==> src/rtl/ex_complete_arbiter.sv <==
// +-----------------------------------------------------------------------------+
// | Module      : ex_complete_arbiter                                           |
// | Description : Round-robin arbiter sharing the single EX->complete port       |
// |               between NUM_REQ requesters, with a one-entry output stage.     |
// |               Optional macro ARB_STATS_EN adds stall/grant counters.         |
// | Revision    : 1.0 - initial release                                         |
// +-----------------------------------------------------------------------------+
`default_nettype none

module ex_complete_arbiter #(
    parameter int NUM_REQ = 4,
    parameter int DATA_W  = 64,
    parameter int SRC_W   = 2
) (
    input  logic                      clock,
    input  logic                      reset,
    input  logic [NUM_REQ-1:0]        req_valid,
    input  logic [NUM_REQ*DATA_W-1:0] req_data,
    output logic [NUM_REQ-1:0]        req_ready,
    input  logic                      squash,
    output logic                      out_valid,
    output logic [DATA_W-1:0]         out_data,
    output logic [SRC_W-1:0]          out_src,
    input  logic                      out_ready
`ifdef ARB_STATS_EN
    ,
    output logic [31:0]               stall_cnt,
    output logic [NUM_REQ*32-1:0]     grant_cnt
`endif
);

    logic              r_out_valid;
    logic [DATA_W-1:0] r_out_data;
    logic [SRC_W-1:0]  r_out_src;
    logic [SRC_W-1:0]  r_rr_ptr;

    logic              w_slot_free;
    logic              w_grant_ok;
    logic              w_found;
    logic [SRC_W-1:0]  w_win;
    logic [SRC_W-1:0]  w_idx;
    logic              w_grant;

    assign w_slot_free = !r_out_valid || out_ready;
    assign w_grant_ok  = w_slot_free && !squash && !reset;

    // Scan from rr_ptr upward; SRC_W-bit addition wraps because NUM_REQ is a power of 2.
    always_comb begin
        w_found = 1'b0;
        w_win   = '0;
        w_idx   = '0;
        for (int k = 0; k < NUM_REQ; k++) begin
            w_idx = r_rr_ptr + SRC_W'(k);
            if (!w_found && req_valid[w_idx]) begin
                w_found = 1'b1;
                w_win   = w_idx;
            end
        end
    end

    assign w_grant   = w_grant_ok && w_found;
    assign req_ready = w_grant ? (NUM_REQ'(1) << w_win) : '0;

    always_ff @(posedge clock) begin
        if (reset) begin
            r_out_valid <= 1'b0;
            r_out_data  <= '0;
            r_out_src   <= '0;
            r_rr_ptr    <= '0;
        end else if (squash) begin
            r_out_valid <= 1'b0;
        end else if (w_grant) begin
            r_out_valid <= 1'b1;
            r_out_data  <= req_data[w_win*DATA_W +: DATA_W];
            r_out_src   <= w_win;
            r_rr_ptr    <= w_win + SRC_W'(1);
        end else if (r_out_valid && out_ready) begin
            r_out_valid <= 1'b0;
        end
    end

    assign out_valid = r_out_valid;
    assign out_data  = r_out_data;
    assign out_src   = r_out_src;

`ifdef ARB_STATS_EN
    logic [31:0] r_stall_cnt;

    always_ff @(posedge clock) begin
        if (reset) begin
            r_stall_cnt <= '0;
        end else if (!squash && r_out_valid && !out_ready && (r_stall_cnt != '1)) begin
            r_stall_cnt <= r_stall_cnt + 32'd1;
        end
    end

    assign stall_cnt = r_stall_cnt;

    for (genvar g = 0; g < NUM_REQ; g++) begin : g_grant_cnt
        logic [31:0] r_cnt;

        always_ff @(posedge clock) begin
            if (reset) begin
                r_cnt <= '0;
            end else if (!squash && w_grant && (w_win == SRC_W'(g)) && (r_cnt != '1)) begin
                r_cnt <= r_cnt + 32'd1;
            end
        end

        assign grant_cnt[g*32 +: 32] = r_cnt;
    end
`endif

endmodule

`default_nettype wire

==> config.mk <==
export PLATFORM = asap7
export DESIGN_NAME = ex_complete_arbiter
export DESIGN_NICKNAME = d
export VERILOG_FILES = /design/src/rtl/ex_complete_arbiter.sv
export SDC_FILE = /design/constraint.sdc
export NUM_CORES = 1
export LEC_CHECK = 0
export ABC_CLOCK_PERIOD_IN_PS = 760
export BUFFER_PORTS_ARGS = -buffer_cell BUFx4_ASAP7_75t_R
export CORE_MARGIN = 0.75
export CORE_UTILIZATION = 51
export CORNER = WC
export DETAILED_ROUTE_END_ITERATION = 10
export PLACE_DENSITY = 0.88
export SLEW_MARGIN = 0
export SYNTH_ARGS = -nofsm -noshare
export SYNTH_HDL_FRONTEND = slang
export SYNTH_SLANG_ARGS = --single-unit
==> constraint.sdc <==
# times in ps, capacitances in fF
create_clock -name clock -period 760 [get_ports clock]
set_input_delay 76 -clock clock [delete_from_list [all_inputs] [get_ports clock]]
set_output_delay 76 -clock clock [all_outputs]
set_load 10 [all_outputs]
==> asap7_excerpts/config.mk <==
# From asap7/config.mk (excerpt)
# A value set with ?= is a default, which the design's own settings replace.
export DONT_USE_CELLS          = *x1p*_ASAP7* *xp*_ASAP7*
export DONT_USE_CELLS          += SDF* ICG*
export IO_PLACER_H             ?= M4
export IO_PLACER_V             ?= M5
export PLACE_DENSITY ?= 0.60
export MIN_ROUTING_LAYER       ?= M2
export MIN_CLK_ROUTING_LAYER   ?= M4
export MAX_ROUTING_LAYER       ?= M7
==> asap7_excerpts/tech.lef <==
# From asap7/lef/asap7_tech_1x_201209.lef (excerpt)
LAYER M2
  TYPE ROUTING ;
  DIRECTION HORIZONTAL ;
  WIDTH 0.018 ;
  PITCH 0.045 0.036 ;
END M2
LAYER M3
  TYPE ROUTING ;
  DIRECTION VERTICAL ;
  PITCH 0.036 ;
  WIDTH 0.018 ;
END M3
LAYER M4
  TYPE ROUTING ;
  DIRECTION HORIZONTAL ;
  PITCH 0.048 ;
  WIDTH 0.024 ;
END M4
LAYER M5
  TYPE ROUTING ;
  DIRECTION VERTICAL ;
  PITCH 0.048 ;
  WIDTH 0.024 ;
END M5
LAYER M6
  TYPE ROUTING ;
  DIRECTION HORIZONTAL ;
  PITCH 0.064 ;
  WIDTH 0.032 ;
END M6
LAYER M7
  TYPE ROUTING ;
  DIRECTION VERTICAL ;
  PITCH 0.064 ;
  WIDTH 0.032 ;
  TYPE ROUTING ;
  DIRECTION VERTICAL ;
END M7
# From asap7/lef/asap7sc7p5t_28_R_1x_220121a.lef (excerpt)
SITE asap7sc7p5t
  CLASS CORE ;
  SIZE 0.054 BY 0.270 ;
END asap7sc7p5t
==> asap7_excerpts/setRC.tcl <==
# From asap7/setRC.tcl (excerpt)
# Resistance in kohm and capacitance in fF, per um of wire. Final timing uses extracted values instead.
set_layer_rc -layer M2 -resistance 4.62311E-02 -capacitance 1.84542E-01
set_layer_rc -layer M3 -resistance 3.63251E-02 -capacitance 1.53955E-01
set_layer_rc -layer M4 -resistance 2.03083E-02 -capacitance 1.89434E-01
set_layer_rc -layer M5 -resistance 1.93005E-02 -capacitance 1.71593E-01
set_layer_rc -layer M6 -resistance 1.18619E-02 -capacitance 1.76146E-01
set_layer_rc -layer M7 -resistance 1.25311E-02 -capacitance 1.47030E-01
set_wire_rc -signal -resistance 3.23151E-02 -capacitance 1.73323E-01
set_wire_rc -clock -resistance 5.13971E-02 -capacitance 1.44549E-01
==> asap7_excerpts/cells.lib <==
/* An excerpt, not the whole library; the values are those that the flow read. Cells: for some kinds
   of gate, the type with the most instances after synthesis of the first run. It also covers part
   of the worst setup path after synthesis of the first run. Delay tables are given for some arcs of
   that path. Of an arc's conditions, only those that set its delay on the path are kept. Units and
   nominal conditions, the same in each file, are given once. Everything else is left out. */
/* asap7/lib/NLDM/asap7sc7p5t_AO_RVT_SS_nldm_211120.lib.gz */
library (asap7sc7p5t_AO_RVT_SS_nldm_211120) {
  delay_model : table_lookup;
  capacitive_load_unit (1,ff);
  leakage_power_unit : "1pW";
  time_unit : "1ps";
  voltage_unit : "1V";
  nom_temperature : 100;
  nom_voltage : 0.63;
  operating_conditions (PVT_0P63V_100C) {
    process : 1;
    temperature : 100;
    voltage : 0.63;
  }
  lu_table_template (delay_template_7x7_x1) {
    variable_1 : input_net_transition;
    variable_2 : total_output_net_capacitance;
  }
  cell (AO221x1_ASAP7_75t_R) {
    area : 0.1458;
    leakage_power () {
      value : 1552.65;
    }
    pin (Y) {
      direction : output;
      function : "(A1 * A2) + (B1 * B2) + (C)";
    }
    pin (A1) {
      direction : input;
      capacitance : 0.437155;
    }
    pin (A2) {
      direction : input;
      capacitance : 0.404668;
    }
    pin (B1) {
      direction : input;
      capacitance : 0.483656;
    }
    pin (B2) {
      direction : input;
      capacitance : 0.451061;
    }
    pin (C) {
      direction : input;
      capacitance : 0.447895;
    }
  }
  cell (AOI221x1_ASAP7_75t_R) {
    area : 0.20412;
    pin (Y) {
      direction : output;
      function : "(!A1 * !B1 * !C) + (!A1 * !B2 * !C) + (!A2 * !B1 * !C) + (!A2 * !B2 * !C)";
      timing () {
        related_pin : "C";
        timing_sense : negative_unate;
        timing_type : combinational;
        when : "(A1 * !A2 * B1 * !B2)";
        cell_rise (delay_template_7x7_x1) {
          index_1 ("5, 10, 20, 40, 80, 160, 320");
          index_2 ("0.72, 1.44, 2.88, 5.76, 11.52, 23.04, 46.08");
          values ( \
            "18.6722, 25.6168, 39.3933, 66.7379, 121.272, 230.221, 448.031", \
            "20.0007, 27.0299, 40.6441, 67.9106, 122.443, 231.396, 449.284", \
            "22.5335, 29.4786, 43.225, 70.7324, 125.143, 234.064, 451.908", \
            "27.703, 35.2437, 49.0059, 76.4675, 130.741, 239.52, 457.279", \
            "34.1469, 43.933, 59.924, 87.7005, 142.3, 250.497, 468.654", \
            "41.4608, 53.7814, 75.7135, 109.838, 165.582, 273.542, 491.097", \
            "48.3805, 65.235, 93.2265, 138.008, 208.68, 321.173, 538.358" \
          );
        }
      }
    }
    pin (A1) {
      direction : input;
      capacitance : 0.820883;
    }
    pin (A2) {
      direction : input;
      capacitance : 0.775728;
    }
    pin (B1) {
      direction : input;
      capacitance : 0.822134;
    }
    pin (B2) {
      direction : input;
      capacitance : 0.782233;
    }
    pin (C) {
      direction : input;
      capacitance : 0.816621;
    }
  }
}
/* asap7/lib/NLDM/asap7sc7p5t_INVBUF_RVT_SS_nldm_220122.lib.gz */
library (asap7sc7p5t_INVBUF_RVT_SS_nldm_211120) {
  cell (BUFx2_ASAP7_75t_R) {
    area : 0.0729;
    leakage_power () {
      value : 1885.9;
    }
    pin (Y) {
      direction : output;
      function : "A";
    }
    pin (A) {
      direction : input;
      capacitance : 0.5065;
    }
  }
  cell (INVx1_ASAP7_75t_R) {
    area : 0.04374;
    leakage_power () {
      value : 707.158;
    }
    pin (Y) {
      direction : output;
      function : "!A";
    }
    pin (A) {
      direction : input;
      capacitance : 0.578766;
    }
  }
}
/* asap7/lib/NLDM/asap7sc7p5t_OA_RVT_SS_nldm_211120.lib.gz */
library (asap7sc7p5t_OA_RVT_SS_nldm_211120) {
  cell (OA211x2_ASAP7_75t_R) {
    area : 0.11664;
    leakage_power () {
      value : 2244.72;
    }
    pin (Y) {
      direction : output;
      function : "(A1 * B * C) + (A2 * B * C)";
    }
    pin (A1) {
      direction : input;
      capacitance : 0.452518;
    }
    pin (A2) {
      direction : input;
      capacitance : 0.481403;
    }
    pin (B) {
      direction : input;
      capacitance : 0.364942;
    }
    pin (C) {
      direction : input;
      capacitance : 0.375156;
    }
  }
}
/* asap7/lib/NLDM/asap7sc7p5t_SEQ_RVT_SS_nldm_220123.lib */
library (asap7sc7p5t_SEQ_RVT_SS_nldm_220123) {
  lu_table_template (delay_template_7x7) {
    variable_1 : input_net_transition;
    variable_2 : total_output_net_capacitance;
  }
  cell (DFFHQNx1_ASAP7_75t_R) {
    area : 0.2916;
    leakage_power () {
      value : 3148.24;
    }
    pin (QN) {
      direction : output;
      function : "IQN";
      timing () {
        related_pin : "CLK";
        timing_sense : non_unate;
        timing_type : rising_edge;
        cell_rise (delay_template_7x7) {
          index_1 ("5, 10, 20, 40, 80, 160, 320");
          index_2 ("0.72, 1.44, 2.88, 5.76, 11.52, 23.04, 46.08");
          values ( \
            "68.8935, 76.5347, 89.0468, 110.158, 148.157, 222.098, 369.315", \
            "70.7005, 78.3365, 90.8545, 111.962, 149.964, 223.905, 371.122", \
            "74.3807, 82.0118, 94.5251, 115.641, 153.635, 227.579, 374.803", \
            "81.1795, 88.81, 101.323, 122.435, 160.434, 234.392, 381.591", \
            "91.51, 99.1698, 111.686, 132.8, 170.79, 244.732, 391.961", \
            "106.218, 113.873, 126.389, 147.51, 185.513, 259.439, 406.666", \
            "126.752, 134.408, 146.944, 168.06, 206.058, 280.033, 427.459" \
          );
        }
      }
    }
    pin (CLK) {
      direction : input;
      capacitance : 0.446638;
    }
    pin (D) {
      direction : input;
      capacitance : 0.524726;
    }
    ff (IQN,IQNN) {
      clocked_on : "CLK";
      next_state : "!D";
    }
  }
}
/* asap7/lib/NLDM/asap7sc7p5t_SIMPLE_RVT_SS_nldm_211120.lib.gz */
library (asap7sc7p5t_SIMPLE_RVT_SS_nldm_211120) {
  lu_table_template (delay_template_7x7_x1) {
    variable_1 : input_net_transition;
    variable_2 : total_output_net_capacitance;
  }
  cell (AND3x1_ASAP7_75t_R) {
    area : 0.08748;
    pin (Y) {
      direction : output;
      function : "(A * B * C)";
      timing () {
        related_pin : "C";
        timing_sense : positive_unate;
        timing_type : combinational;
        cell_rise (delay_template_7x7_x1) {
          index_1 ("5, 10, 20, 40, 80, 160, 320");
          index_2 ("0.72, 1.44, 2.88, 5.76, 11.52, 23.04, 46.08");
          values ( \
            "34.1671, 40.0659, 50.325, 69.287, 106.292, 179.949, 327.05", \
            "35.3801, 41.2775, 51.5243, 70.4893, 107.495, 181.143, 328.236", \
            "37.4584, 43.3285, 53.571, 72.5493, 109.565, 183.218, 330.315", \
            "41.2338, 47.1267, 57.3482, 76.3289, 113.352, 187.009, 334.128", \
            "47.3412, 53.3992, 63.8947, 83.0765, 120.132, 193.68, 340.797", \
            "56.6691, 63.0106, 73.7099, 93.0475, 130.483, 204.179, 351.303", \
            "70.0145, 76.8904, 88.2058, 107.824, 145.312, 219.354, 366.719" \
          );
        }
      }
    }
    pin (A) {
      direction : input;
      capacitance : 0.548668;
    }
    pin (B) {
      direction : input;
      capacitance : 0.511133;
    }
    pin (C) {
      direction : input;
      capacitance : 0.510343;
    }
  }
}
# ---- Yosys cells after proc, flatten, opt, wreduce, memory -nomap -nowiden
# Index checks and enable logic that the tools add are counted.
dict set report totals {
  ff_bits 69
  in_bits 264
  output_inout_bits 71
  wordCells 51
}
dict set report classes {
  addsub 4
  magnitude_cmp 4
  shift 2
  mux 19
  bitwise_logic 1
  reduce_logical 17
}
# operator n
set op_table {}
lappend op_table {{indexed part select 256 x 9 -> 64 bit} 1}
lappend op_table {{less-than comparator 2 x 3 -> 1 bit, second input constant} 4}
lappend op_table {{2-to-1 mux 1 bit} 10}
lappend op_table {{binary-select mux 1 bit (select 2 bit)} 4}
lappend op_table {{2-to-1 mux 2 bit} 4}
lappend op_table {{logical AND 1 bit} 7}
lappend op_table {{logical NOT 1 bit} 6}
lappend op_table {{adder 2 x 1 -> 2 bit, second input constant} 2}
lappend op_table {{adder 2 bit, second input constant} 2}
lappend op_table {{2-to-1 mux 4 bit} 1}
lappend op_table {{left shift 1 x 2 -> 4 bit, first input constant} 1}
lappend op_table {{AND reduction 2 bit} 1}
lappend op_table {{nonzero test 2 bit} 1}
lappend op_table {{OR reduction 2 bit} 1}
lappend op_table {{logical OR 1 bit} 1}
lappend op_table {{NOT 1 bit} 1}

# ---- Logic depth before layout (Yosys ltp)
# Gate-level depths: netlist of the first run.
dict set report logic_depth {
  ltp_word 14
  depth_mapped 7
  ltp_nobuf 5
}

# ---- Least setup slack after synthesis of the first run
# Ideal clock, no wire load.
dict set report synth_path {
  kind {register to output}
  startpoint {register r_rr_ptr[1]}
  endpoint {output port req_ready[1]}
  arrival_time_ps 420.1
  required_time_ps 684.0
  path_slack_ps 263.9
  path_stages_with_launch 7
  path_buffers 2
  cell_sequence {DFFHQNx1 -> INVx1 -> AOI221x1 -> BUFx2 -> BUFx2 -> OA21x2 -> AND3x1}
}
dict set report synth_via {
  elab_chain_len 14
  word_cells_on_any_way 28
  cone_classes {add/sub: 3; shift: 1; mux: 17; reduce/logical: 7}
}
# item line
set synth_lines {}
lappend synth_lines {{start: declaration} 35} ;# logic [SRC_W-1:0] r_rr_ptr;
lappend synth_lines {{start signal: assignment} 76} ;# r_rr_ptr <= w_win + SRC_W'(1);
lappend synth_lines {{parallel branches: the longest is 13 deep, another holds adder 2 x 1 -> 2 bit} -}
lappend synth_lines {{2-to-1 mux 4 bit (*)} 62} ;# assign req_ready = w_grant ? (NUM_REQ'(1) << w_win) : '0;
lappend synth_lines {{end: declaration} 19} ;# output logic [NUM_REQ-1:0] req_ready,
# Every way passes the cells marked *. The select of a mux whose other input is x is not followed.

# ---- Worst setup path after layout of the first run
dict set report layout_path {
  startpoint {register r_rr_ptr[1]}
  endpoint {output port req_ready[3]}
}
# The elaborated chain is that of the path after synthesis.

# ---- Use of the excerpt's cells after synthesis of the first run
# lib_cell n area_um2
set synth_cell_usage {}
lappend synth_cell_usage {OA211x2 257 29.976}
lappend synth_cell_usage {BUFx2 89 6.488}
lappend synth_cell_usage {INVx1 72 3.149}
lappend synth_cell_usage {DFFHQNx1 69 20.120}
lappend synth_cell_usage {AO221x1 66 9.623}
lappend synth_cell_usage {AND3x1 4 0.350}
lappend synth_cell_usage {AOI221x1 3 0.612}
lappend synth_cell_usage {{types not in the excerpt (14)} 96 10.162}
lappend synth_cell_usage {total 656 80.482}

# ---- Cell delays on the worst setup path before layout of the first run
# Ideal clock, no wire load.
dict set report synth_launch {
  kind {register to output}
  launch_clk_at_ps 0.0
}
# lib_cell pins edges input_transition_ps fanout load_fF cell_delay_ps out_arrival_ps
set synth_arcs {}
lappend synth_arcs {DFFHQNx1 {CLK -> QN} {rise -> rise} 0.0 6 4.35 98.0 98.0}
lappend synth_arcs {INVx1 {A -> Y} {rise -> fall} 78.5 3 2.21 38.2 136.2}
lappend synth_arcs {AOI221x1 {C -> Y} {fall -> rise} 40.7 3 1.52 36.2 172.4}
lappend synth_arcs {BUFx2 {A -> Y} {rise -> rise} 56.0 10 5.06 53.5 225.9}
lappend synth_arcs {BUFx2 {A -> Y} {rise -> rise} 42.3 10 4.88 49.3 275.2}
lappend synth_arcs {OA21x2 {A2 -> Y} {rise -> rise} 40.6 4 2.26 44.1 319.3}
lappend synth_arcs {AND3x1 {C -> Y} {rise -> rise} 25.0 1 10.00 100.7 420.1}
dict set report synth_path_end {
  arrival_time_ps 420.1
  required_time_ps 684.0
  path_slack_ps 263.9
}

==> impl_metrics.csv, run 1 <==
group,metric,value,unit
run_status,outcome,"finished clean",
synth,synth_cell_types,21,
floorplanning,io_pins,335,
setup_path,crit_path_start_kind,"flip-flop",
timing,tightest_slew,303.0,ps
clock_tree,cts_hold_buffers,0,
placed_design,gp_congestion,0.5905,
clock_tree,clockBufferDepth,2,
setup_path,r2r-end,"out_data[13]",
power_and_ir_drop,power.leakage,1570,nW
global_routing,grt_pass1_wl,4.011,mm
clock_tree,cts_sinks,69,
worst_hold_path,hold_end,"out_src[1]",
synth,postSynthAreaPerCell,0.1227,um^2
setup_path,critPathRequiredTime,684,ps
setup_path,crit_type,"flip-flop to output pin",
clock_tree,cts-htree-levels,3,
worst_hold_path,holdCritStartpoint,"reset",
synth,yosysSeqAreaShare,25.00,%
routing,post-route-drc-count,0,
timing,totalNegativeSetupSlack,0,ps
timing,drv_slew,0,
synth,synth_area_leader_cell,"OA211x2",
synth,synth_warnings,1,
global_routing,grt_max_degree,98,
cells_and_area,nets,1180,
clock_tree,cts_root_buffer,"BUFx4",
setup_path,worstPathArrival,589,ps
floorplanning,fp.dieW,14.06,um
routing,drtPass1Iterations,4,
timing,rsz0062_at_grt,"false",
global_routing,grtUsageTotal,15.97,%
routing,routedWlPerCell,2.639,um
setup_path,r2r_cells,6,
floorplanning,die_area,197.7,um^2
timing,finalHoldViolCount,0,
setup_path,worstSetupEndpointType,"output pin",
placed_design,post-dp-hpwl,1.900,mm
clock_tree,tritoncts,"built",
synth,synth_nets,920,
cells_and_area,final_cell_mix,"BUFx4 (343), OA211x2 (257), INVx1 (72)",
global_routing,grt_overflow,0,
power_and_ir_drop,ir_drop,1.351,mV
routing,vias_per_cell,8.628,
clock_tree,path_clk_slew,33,ps
cells_and_area,area_delta_synth_final,38.69,%
clock_tree,cts_buffers,9,
routing,final_antenna_net_count,0,
routing,num_vias,8723,
timing,period_minus_slack,664.9,ps
flow_run,max-cap-violations,0,
routing,wl,2.668,mm
synth,synth_cells,656,
global_routing,first_global_vias,8106,
clock_tree,ctsResizeCount,0,
floorplanning,start_util,51.72,%
power_and_ir_drop,p_per_area,3308,nW/um^2
timing,finalSetupViolCount,0,
timing,slew_headroom,5.314,%
power_and_ir_drop,fin_total_pwr,0.3693,mW
timing,timing.fmax,1504,MHz
floorplanning,std_cell_rows,46,
floorplanning,dieHeight,14.06,um
synth,syn_area,80.48,um^2
synth,synth_area_leaders,"OA211x2 (37%), DFFHQNx1 (25%), AO221x1 (12%)",
setup_path,timing.rr.start,"r_rr_ptr[1]",
setup_path,reg2reg_slack,201,ps
worst_hold_path,hold_class,"input port to flip-flop",
cells_and_area,final_common_cell,"BUFx4",
clock_tree,cts_setup_buffers,0,
timing,fin_crit_sh,87.49,%
timing,fin_skew,5.799,ps
cells_and_area,num_antenna_cells,0,
placed_design,io_buffers,334,
synth,synth_seq_cells,69,
cells_and_area,drive_gt1_share,68.23,%
setup_path,crit_path_max_fanout,66,
clock_tree,clk_latency,92,ps
synth,synth_top_area_share,37.25,%
floorplanning,fp.coreArea,155.6,um^2
routing,drt_iter0_drc,387,
worst_hold_path,hold_depth,2,
## state kept, by name (all words and copies together), names as in the netlist
name,flops
out_data,64
out_src,2
r_rr_ptr,2
out_valid,1
## worst max path at each step
stage                      start           end  cells past startpoint
floorplan            r_rr_ptr[1]  req_ready[1]                      6
global placement    req_valid[3]  out_data[15]                      7
detailed placement  req_valid[3]  out_data[16]                      7
CTS                  r_rr_ptr[1]  req_ready[3]                      6
global route         r_rr_ptr[1]  req_ready[1]                      6
finish               r_rr_ptr[1]  req_ready[3]                      6
## cells in the mapped netlist
| library cell | instances |
|---|---|
| AND2x2 | 1 |
| AND2x4 | 1 |
| AND3x1 | 4 |
| AO21x1 | 66 |
| AO221x1 | 66 |
| AO22x1 | 3 |
| AOI211x1 | 1 |
| AOI221x1 | 3 |
| BUFx12f | 7 |
| BUFx2 | 89 |
| BUFx3 | 2 |
| DFFHQNx1 | 69 |
| INVx1 | 72 |
| NAND2x1 | 1 |
| NOR2x1 | 5 |
| OA211x2 | 257 |
| OA21x2 | 3 |
| OAI21x1 | 2 |
| OR2x6 | 1 |
| OR3x1 | 2 |
| XNOR2x2 | 1 |
## worst max-delay path, cell delays in order, from the launching register on
cell and delay [ps]:
DFFHQNx1 120, INVx1 44, AOI221x1 35, BUFx3 109, OA21x2 80, AND3x1 40, BUFx4 53
## power by group
group / total, mW / internal [mW] / leakage [nW] / switching, mW
sequential: 0.109 / 0.105 / 188 / 0.00399
combinational: 0.202 / 0.0932 / 1350 / 0.108
clock: 0.0585 / 0.0299 / 28.1 / 0.0285
## cell families (layout without fill, tap and decap cells)
kind of cell	after synthesis	in the layout	share of synthesized area, %
flip-flops	69	69	25.00
buffers and inverters	170	433	14.47
AO/OA/AOI/OAI	401	401	58.51
XOR/XNOR	1	1	0.1993
AND/OR/NAND/NOR	15	15	1.812
## through the flow
step / cells / utilization, % / area, um^2 / hold WS, ps / setup WS, ps
after global routing: 1011 / 71.74 / 111.6 / 6.106 / 63.29
after CTS: 1011 / 71.74 / 111.6 / 7.447 / 95.50
final: 1011 / 71.74 / 111.6 / 10.38 / 95.06
after global placement: 997 / 70.69 / 110.0 / 85.85 / 158.0
after detailed placement: 997 / 70.69 / 110.0 / 86.09 / 146.6
after floorplan: 656 / - / 80.48 / 69.00 / 263.9
## area by class of cell
type,count,area (um^2)
Tap cell,92,2.683
Clock buffer,14,1.633
Inverter,72,3.149
Multi-Input combinational cell,417,48.74
Sequential cell,69,20.12
Fill cell,812,43.97
Timing Repair Buffer,347,35.30
## metal layers
layer / global-route usage, % / vias to the layer above / wire length [um]
M3: 29.34 / 987 / 1184
M2: 33.80 / 4364 / 767
M5: 7.967 / 10 / 218
M1: - / 3125 / -
M4: 7.175 / 229 / 482
M7: 0.7003 / - / 13
M6: 0.03323 / 8 / 1
No activity file was read; power rests on OpenSTA's default activity.
==> run 2: changes to the inputs <==
--- a/config.mk
+++ b/config.mk
@@ -5,13 +5,14 @@
 export SDC_FILE = /design/constraint.sdc
 export NUM_CORES = 1
 export LEC_CHECK = 0
-export ABC_CLOCK_PERIOD_IN_PS = 760
+export ABC_AREA = 1
+export ABC_CLOCK_PERIOD_IN_PS = 700
 export BUFFER_PORTS_ARGS = -buffer_cell BUFx4_ASAP7_75t_R
 export CORE_MARGIN = 0.75
-export CORE_UTILIZATION = 51
+export CORE_UTILIZATION = 50
 export CORNER = WC
 export DETAILED_ROUTE_END_ITERATION = 10
-export PLACE_DENSITY = 0.88
+export PLACE_DENSITY = 0.83
 export SLEW_MARGIN = 0
 export SYNTH_ARGS = -nofsm -noshare
 export SYNTH_HDL_FRONTEND = slang
==> constraint.sdc (replaced) <==
# times in ps, capacitances in fF
create_clock -name clock -period 700 [get_ports clock]
set_input_delay 70 -clock clock [delete_from_list [all_inputs] [get_ports clock]]
set_output_delay 70 -clock clock [all_outputs]
set_load 10 [all_outputs]
==> impl_metrics.csv, run 2 <==
group,metric,value,unit
setup_path,timing.rr.start,"r_rr_ptr[0]",
cells_and_area,nets,1431,
setup_path,critPathRequiredTime,773,ps
synth,synthTopCellsByCount,"NAND2x1 (144), AOI21x1 (117), INVx1 (93)",
routing,dr_wl_m4,365,um
clock_tree,tritoncts,"built",
synth,yosysSeqAreaShare,20.81,%
timing,totalNegativeSetupSlack,0,ps
clock_tree,cts_root_buffer,"BUFx4",
setup_path,crit_path_max_fanout,17,
clock_tree,cts_buffers,9,
floorplanning,fp.dieW,15.41,um
global_routing,grt_overflow,0,
routing,wl,2.552,mm
power_and_ir_drop,ir_drop,6.308,mV
timing,drv_slew,0,
synth,synth_cell_types,25,
cells_and_area,final_common_cell,"BUFx4",
cells_and_area,area_delta_synth_final,37.79,%
power_and_ir_drop,p_per_area,8375,nW/um^2
synth,synth_warnings,1,
cells_and_area,register_area,20.12,um^2
placed_design,io_buffers,334,
cells_and_area,fin_area,133.2,um^2
cells_and_area,num_antenna_cells,0,
cells_and_area,final_util,69.71,%
global_routing,grt_max_degree,63,
timing,period_minus_slack,670.5,ps
timing,timing.fmax,1491,MHz
floorplanning,fp.coreArea,191.1,um^2
setup_path,crit_path_start_kind,"flip-flop",
setup_path,reg2reg_slack,29,ps
routing,post-route-drc-count,0,
setup_path,crit_start,"r_rr_ptr[0]",
run_status,outcome,"finished clean",
timing,slew_headroom,18.97,%
synth,synth_top_area_share,20.81,%
floorplanning,std_cell_rows,51,
setup_path,crit_end,"out_data[25]",
timing,fin_skew,6.548,ps
routing,num_vias,8627,
placed_design,place_area,130.2,um^2
routing,drtPass1Iterations,4,
synth,ys_async_sr_fraction,0,%
timing,hold_ws,24.66,ps
synth,postSynthAreaPerCell,0.1118,um^2
clock_tree,clockBufferDepth,2,
timing,finalSetupViolCount,0,
floorplanning,dieHeight,15.41,um
synth,ys.flop_type,"DFFHQNx1",
timing,fin_crit_sh,95.79,%
global_routing,first_global_vias,8325,
flow_run,max-cap-violations,0,
routing,routedWlPerCell,2.003,um
synth,synth_seq_cells,69,
setup_path,crit_type,"flip-flop to flip-flop",
setup_path,worstSetupEndpointType,"flip-flop",
routing,wl_m3,1.116,mm
clock_tree,cts-htree-levels,3,
synth,post-synth-top-count-cell,"NAND2x1",
power_and_ir_drop,fin_total_pwr,1.116,mW
timing,rsz0062_at_grt,"false",
synth,synth_area_leaders,"DFFHQNx1 (21%), AOI21x1 (14%), NAND2x1 (13%)",
routing,vias_per_cell,6.772,
routing,drt-m2-wl,880,um
global_routing,grtUsageTotal,13.17,%
synth,synth_cells,865,
cells_and_area,largest_register_ffs,64,
timing,finalHoldViolCount,0,
routing,drt_iter0_drc,186,
setup_path,r2r-end,"out_data[25]",
synth,synth_nets,1129,
power_and_ir_drop,power.leakage,1654,nW
clock_tree,cts_sinks,69,
timing,tightest_slew,259.3,ps
cells_and_area,fillers,1065,
synth,syn_area,96.68,um^2
placed_design,post-dp-hpwl,1.960,mm
cells_and_area,final_cell_mix,"BUFx4 (343), NAND2x1 (144), AOI21x1 (117)",
setup_path,r2r_cells,13,
floorplanning,io_pins,335,
worst_hold_path,hold_class,"input port to flip-flop",
floorplanning,die_area,237.3,um^2
clock_tree,path_clk_slew,37,ps
cells_and_area,drive_gt1_share,38.14,%
placed_design,gp_congestion,0.5751,
synth,synth_area_leader_cell,"DFFHQNx1",
cells_and_area,multi_input_area,66.50,um^2
global_routing,grt_pass1_wl,4.077,mm
setup_path,worstPathArrival,743,ps
floorplanning,start_util,50.59,%
clock_tree,clk_latency,94,ps
routing,final_antenna_net_count,0,
[run 2: cell types whose count changed in the layout (fill, tap and decap cells not counted), sizes merged, moves of 43 or more]
cell	change
OA211	-256
NAND2	+144
AOI21	+117
AND2	+53
NOR2	+43
AND3	+45
AO221	-66
OAI21	+85
NAND3	+51
[run 2: power by group]
part / internal [mW] / switching, mW
clock network: 0.0423 / 0.0360
logic: 0.307 / 0.584
registers: 0.135 / 0.00995
total: 0.484 / 0.630
[run 2: logic make-up after synthesis]
group                  after synthesis  share of synthesized area (%)
XOR/XNOR                             2                         0.3318
flip-flops                          69                          20.81
AND/OR/NAND/NOR                    350                          35.86
AO/OA/AOI/OAI                      275                          32.53
buffers and inverters              169                          10.47
[run 2: how the worst min path moves through the flow]
stage	startpoint	end	slack (ps)	cells past startpoint
final	req_data[175]	out_data[47]	25	3
after global routing	req_data[171]	out_data[43]	19	3
after CTS	req_data[170]	out_data[42]	22	3
after detailed placement	out_data[27]	out_data[27]	98	2
after global placement	out_data[11]	out_data[11]	97	2
after floorplan	req_data[169]	out_data[41]	89	2
[run 2: worst max-delay path: stages (launching register included)]
cell	delay [ps]
DFFHQNx1	91
BUFx6f	48
XOR2x2	62
OAI21x1	32
NAND2x2	38
INVx1	21
NAND2x1	28
NOR2x1	25
AOI21x1	42
BUFx6f	37
BUFx2	66
BUFx3	90
AOI21x1	35
AOI21x1	23
[run 2: stage by stage]
step,std cells,setup WS [ps]
floorplan,865,104.9
global placement,1250,75.96
detailed placement,1250,60.83
CTS,1270,4.321
global route,1274,0.4585
finish,1274,29.45
[run 2: layer usage]
layer  track usage, %  part of all wire, %  vias to the layer above
M7                  0                    0                        -
M6                  0                    0                        2
M5              5.882                  7.4                        2
M4              5.744                   14                      201
M3              24.03                   44                      602
M2              29.12                   34                     4394
M1                  -                    -                     3426
[run 2: layout make-up]
cell class / count / area share, %
multi-input cells: 627 / 49.92
clock buffers: 13 / 1.412
flip-flops and latches: 69 / 15.10
inverters: 96 / 3.261
well taps: 102 / 2.233
clock inverters: 3 / 0.1861
repair buffers: 363 / 27.82
repair inverters: 1 / 0.06567
[run 2: repair_timing]
item                       CTS  global route
hold buffers                 0             0
cloned                       1             0
gates resized for setup      5             4
setup endpoints to repair    4            33
setup buffers                3             4
pin swaps                    0             1
==> run 3: changes to the inputs <==
--- a/config.mk
+++ b/config.mk
@@ -5,14 +5,14 @@
 export SDC_FILE = /design/constraint.sdc
 export NUM_CORES = 1
 export LEC_CHECK = 0
-export ABC_AREA = 1
 export ABC_CLOCK_PERIOD_IN_PS = 700
 export BUFFER_PORTS_ARGS = -buffer_cell BUFx4_ASAP7_75t_R
 export CORE_MARGIN = 0.75
-export CORE_UTILIZATION = 50
+export CORE_UTILIZATION = 48
 export CORNER = WC
 export DETAILED_ROUTE_END_ITERATION = 10
-export PLACE_DENSITY = 0.83
+export PLACE_DENSITY = 0.84
+export RECOVER_POWER = 100
 export SLEW_MARGIN = 0
 export SYNTH_ARGS = -nofsm -noshare
 export SYNTH_HDL_FRONTEND = slang
==> impl_metrics.csv, run 3 (same netlist as run 1, synthesis figures left out) <==
group,metric,value,unit
run_status,outcome,"finished with violations",
run_status,violations,"slew limit",
global_routing,grt_overflow,0,
clock_tree,cts_buffers,9,
setup_path,worst-path-buf-inv,3,
global_routing,grtUsageTotal,15.05,%
timing,finalHoldViolCount,0,
setup_path,crit_end,"req_ready[3]",
timing,fin_skew,7.191,ps
flow_run,max-cap-violations,0,
setup_path,crit_cells,6,
routing,vias_per_cell,8.584,
setup_path,crit_path_max_fanout,82,
power_and_ir_drop,p_per_area,3578,nW/um^2
setup_path,r2r-end,"out_data[10]",
floorplanning,std_cell_rows,47,
worst_hold_path,hold_class,"input port to flip-flop",
cells_and_area,final_cells,1016,
power_and_ir_drop,ir_drop,1.188,mV
setup_path,r2r_cells,5,
timing,tightest_slew,344.9,ps
timing,totalNegativeSetupSlack,0,ps
setup_path,cp_top_family,"buffers and inverters",
clock_tree,clockBufferDepth,2,
routing,drt-m2-wl,814,um
routing,wl,2.674,mm
routing,drt_iter0_drc,323,
timing,rsz0062_at_grt,"false",
global_routing,first_global_vias,8123,
routing,post-route-drc-count,0,
setup_path,crit_type,"input port to output pin",
clock_tree,cts-htree-levels,3,
setup_path,critPathRequiredTime,630,ps
power_and_ir_drop,fin_total_pwr,0.3922,mW
global_routing,grt_max_degree,130,
setup_path,worstPathArrival,592,ps
setup_path,max_stage_delay,138,ps
timing,slew_headroom,-7.769,%
timing,drv_slew,64,
timing,period_minus_slack,662.5,ps
floorplanning,die_area,208.7,um^2
timing,fin_crit_sh,94.64,%
cells_and_area,nets,1182,
clock_tree,clk_latency,92,ps
routing,dr_wl_m4,458,um
cells_and_area,area_delta_synth_final,36.18,%
cells_and_area,num_antenna_cells,0,
cells_and_area,final_cell_mix,"BUFx4 (272), OA211x2 (257), BUFx2 (83)",
timing,finalSetupViolCount,0,
setup_path,cp_cell_sequence,"BUFx4, OR2x2, BUFx3, OA21x2, AND3x1, BUFx2",
placed_design,io_buffers,334,
cells_and_area,final_util,66.92,%
setup_path,slowest_stage,"BUFx3",
clock_tree,path_clk_slew,34,ps
cells_and_area,largest_register_ffs,64,
global_routing,grt_pass1_wl,4.060,mm
floorplanning,fp.coreArea,163.8,um^2
cells_and_area,final_common_cell,"BUFx4",
placed_design,post-dp-hpwl,1.915,mm
power_and_ir_drop,power.leakage,1463,nW
cells_and_area,drive_gt1_share,68.22,%
placed_design,placedCellCount,1000,
setup_path,worstSetupEndpointType,"output pin",
setup_path,crit_start,"req_valid[3]",
clock_tree,tritoncts,"built",
setup_path,timing.rr.start,"r_rr_ptr[0]",
routing,wl_m3,1.158,mm
floorplanning,start_util,49.14,%
routing,num_vias,8721,
floorplanning,dieHeight,14.45,um
placed_design,gp_congestion,0.5857,
worst_hold_path,hold_depth,3,
floorplanning,fp.dieW,14.45,um
routing,drtPass1Iterations,4,
floorplanning,io_pins,335,
clock_tree,cts_setup_buffers,0,
routing,routedWlPerCell,2.632,um
setup_path,reg2reg_slack,76,ps
clock_tree,cts_root_buffer,"BUFx4",
timing,timing.fmax,1510,MHz
setup_path,crit_path_start_kind,"input port",
routing,final_antenna_net_count,0,
clock_tree,cts_sinks,69,
[run 3: cell count changes in the layout (fill, tap and decap cells not counted), moves of 45 or more]
cell	change
OAI21x1	-85
AO221x1	+66
AND2x2	-53
NAND3x1	-51
NAND2x1	-143
BUFx2	+69
AOI21x1	-117
BUFx4	-71
AND3x1	-45
OA211x2	+256
[run 3: per-layer routing]
layer  GRT usage (%)  share of wire [%]
M7                 0                  0
M6                 0              0.037
M5             8.190                9.0
M4             6.893                 17
M3             27.41                 43
M2             31.85                 30
[run 3: metrics by stage]
step | area (um^2) | hold slack, ps | setup slack (ps)
after global routing | 109.6 | 17.61 | 29.03
after global placement | 110.1 | 85.74 | 138.0
after CTS | 111.9 | 19.11 | 55.93
after floorplan | 80.48 | 63.00 | 209.9
final | 109.6 | 21.58 | 37.53
after detailed placement | 110.1 | 85.32 | 131.8
[run 3: power breakdown]
group	total (mW)	internal [mW]	switching, mW
Combinational	0.210	0.0930	0.116
Clock	0.0639	0.0326	0.0313
Sequential	0.118	0.113	0.00432
Total	0.392	0.239	0.152
[run 3: cell type report]
class / instances / area, um^2
fill: 901 / 54.18
timing repair buffer: 349 / 33.34
sequential: 69 / 20.12
tap: 94 / 2.741
clock buffer: 15 / 1.662
inverter: 72 / 3.149
multi-input combinational: 417 / 48.58
[run 3: repair_timing]
item / CTS / global route
hold endpoints to repair: 1 / 0
gates resized for setup: 0 / 0
hold buffers: 1 / 0
[run 3: how the worst min path moves through the flow]
stage | startpoint | endpoint | slack (ps)
after floorplan | reset | out_src[1] | 63
after global placement | out_src[1] | out_src[1] | 86
after detailed placement | out_src[1] | out_src[1] | 85
after CTS | squash | out_valid | 19
after global routing | squash | out_valid | 18
final | squash | out_valid | 22
[run 3: worst register-to-register path, stage delays in order, from the launching register on]
cell	delay, ps
DFFHQNx1	118
AO221x1	180
OA21x2	85
BUFx2	101
AO21x1	77
AO221x1	37
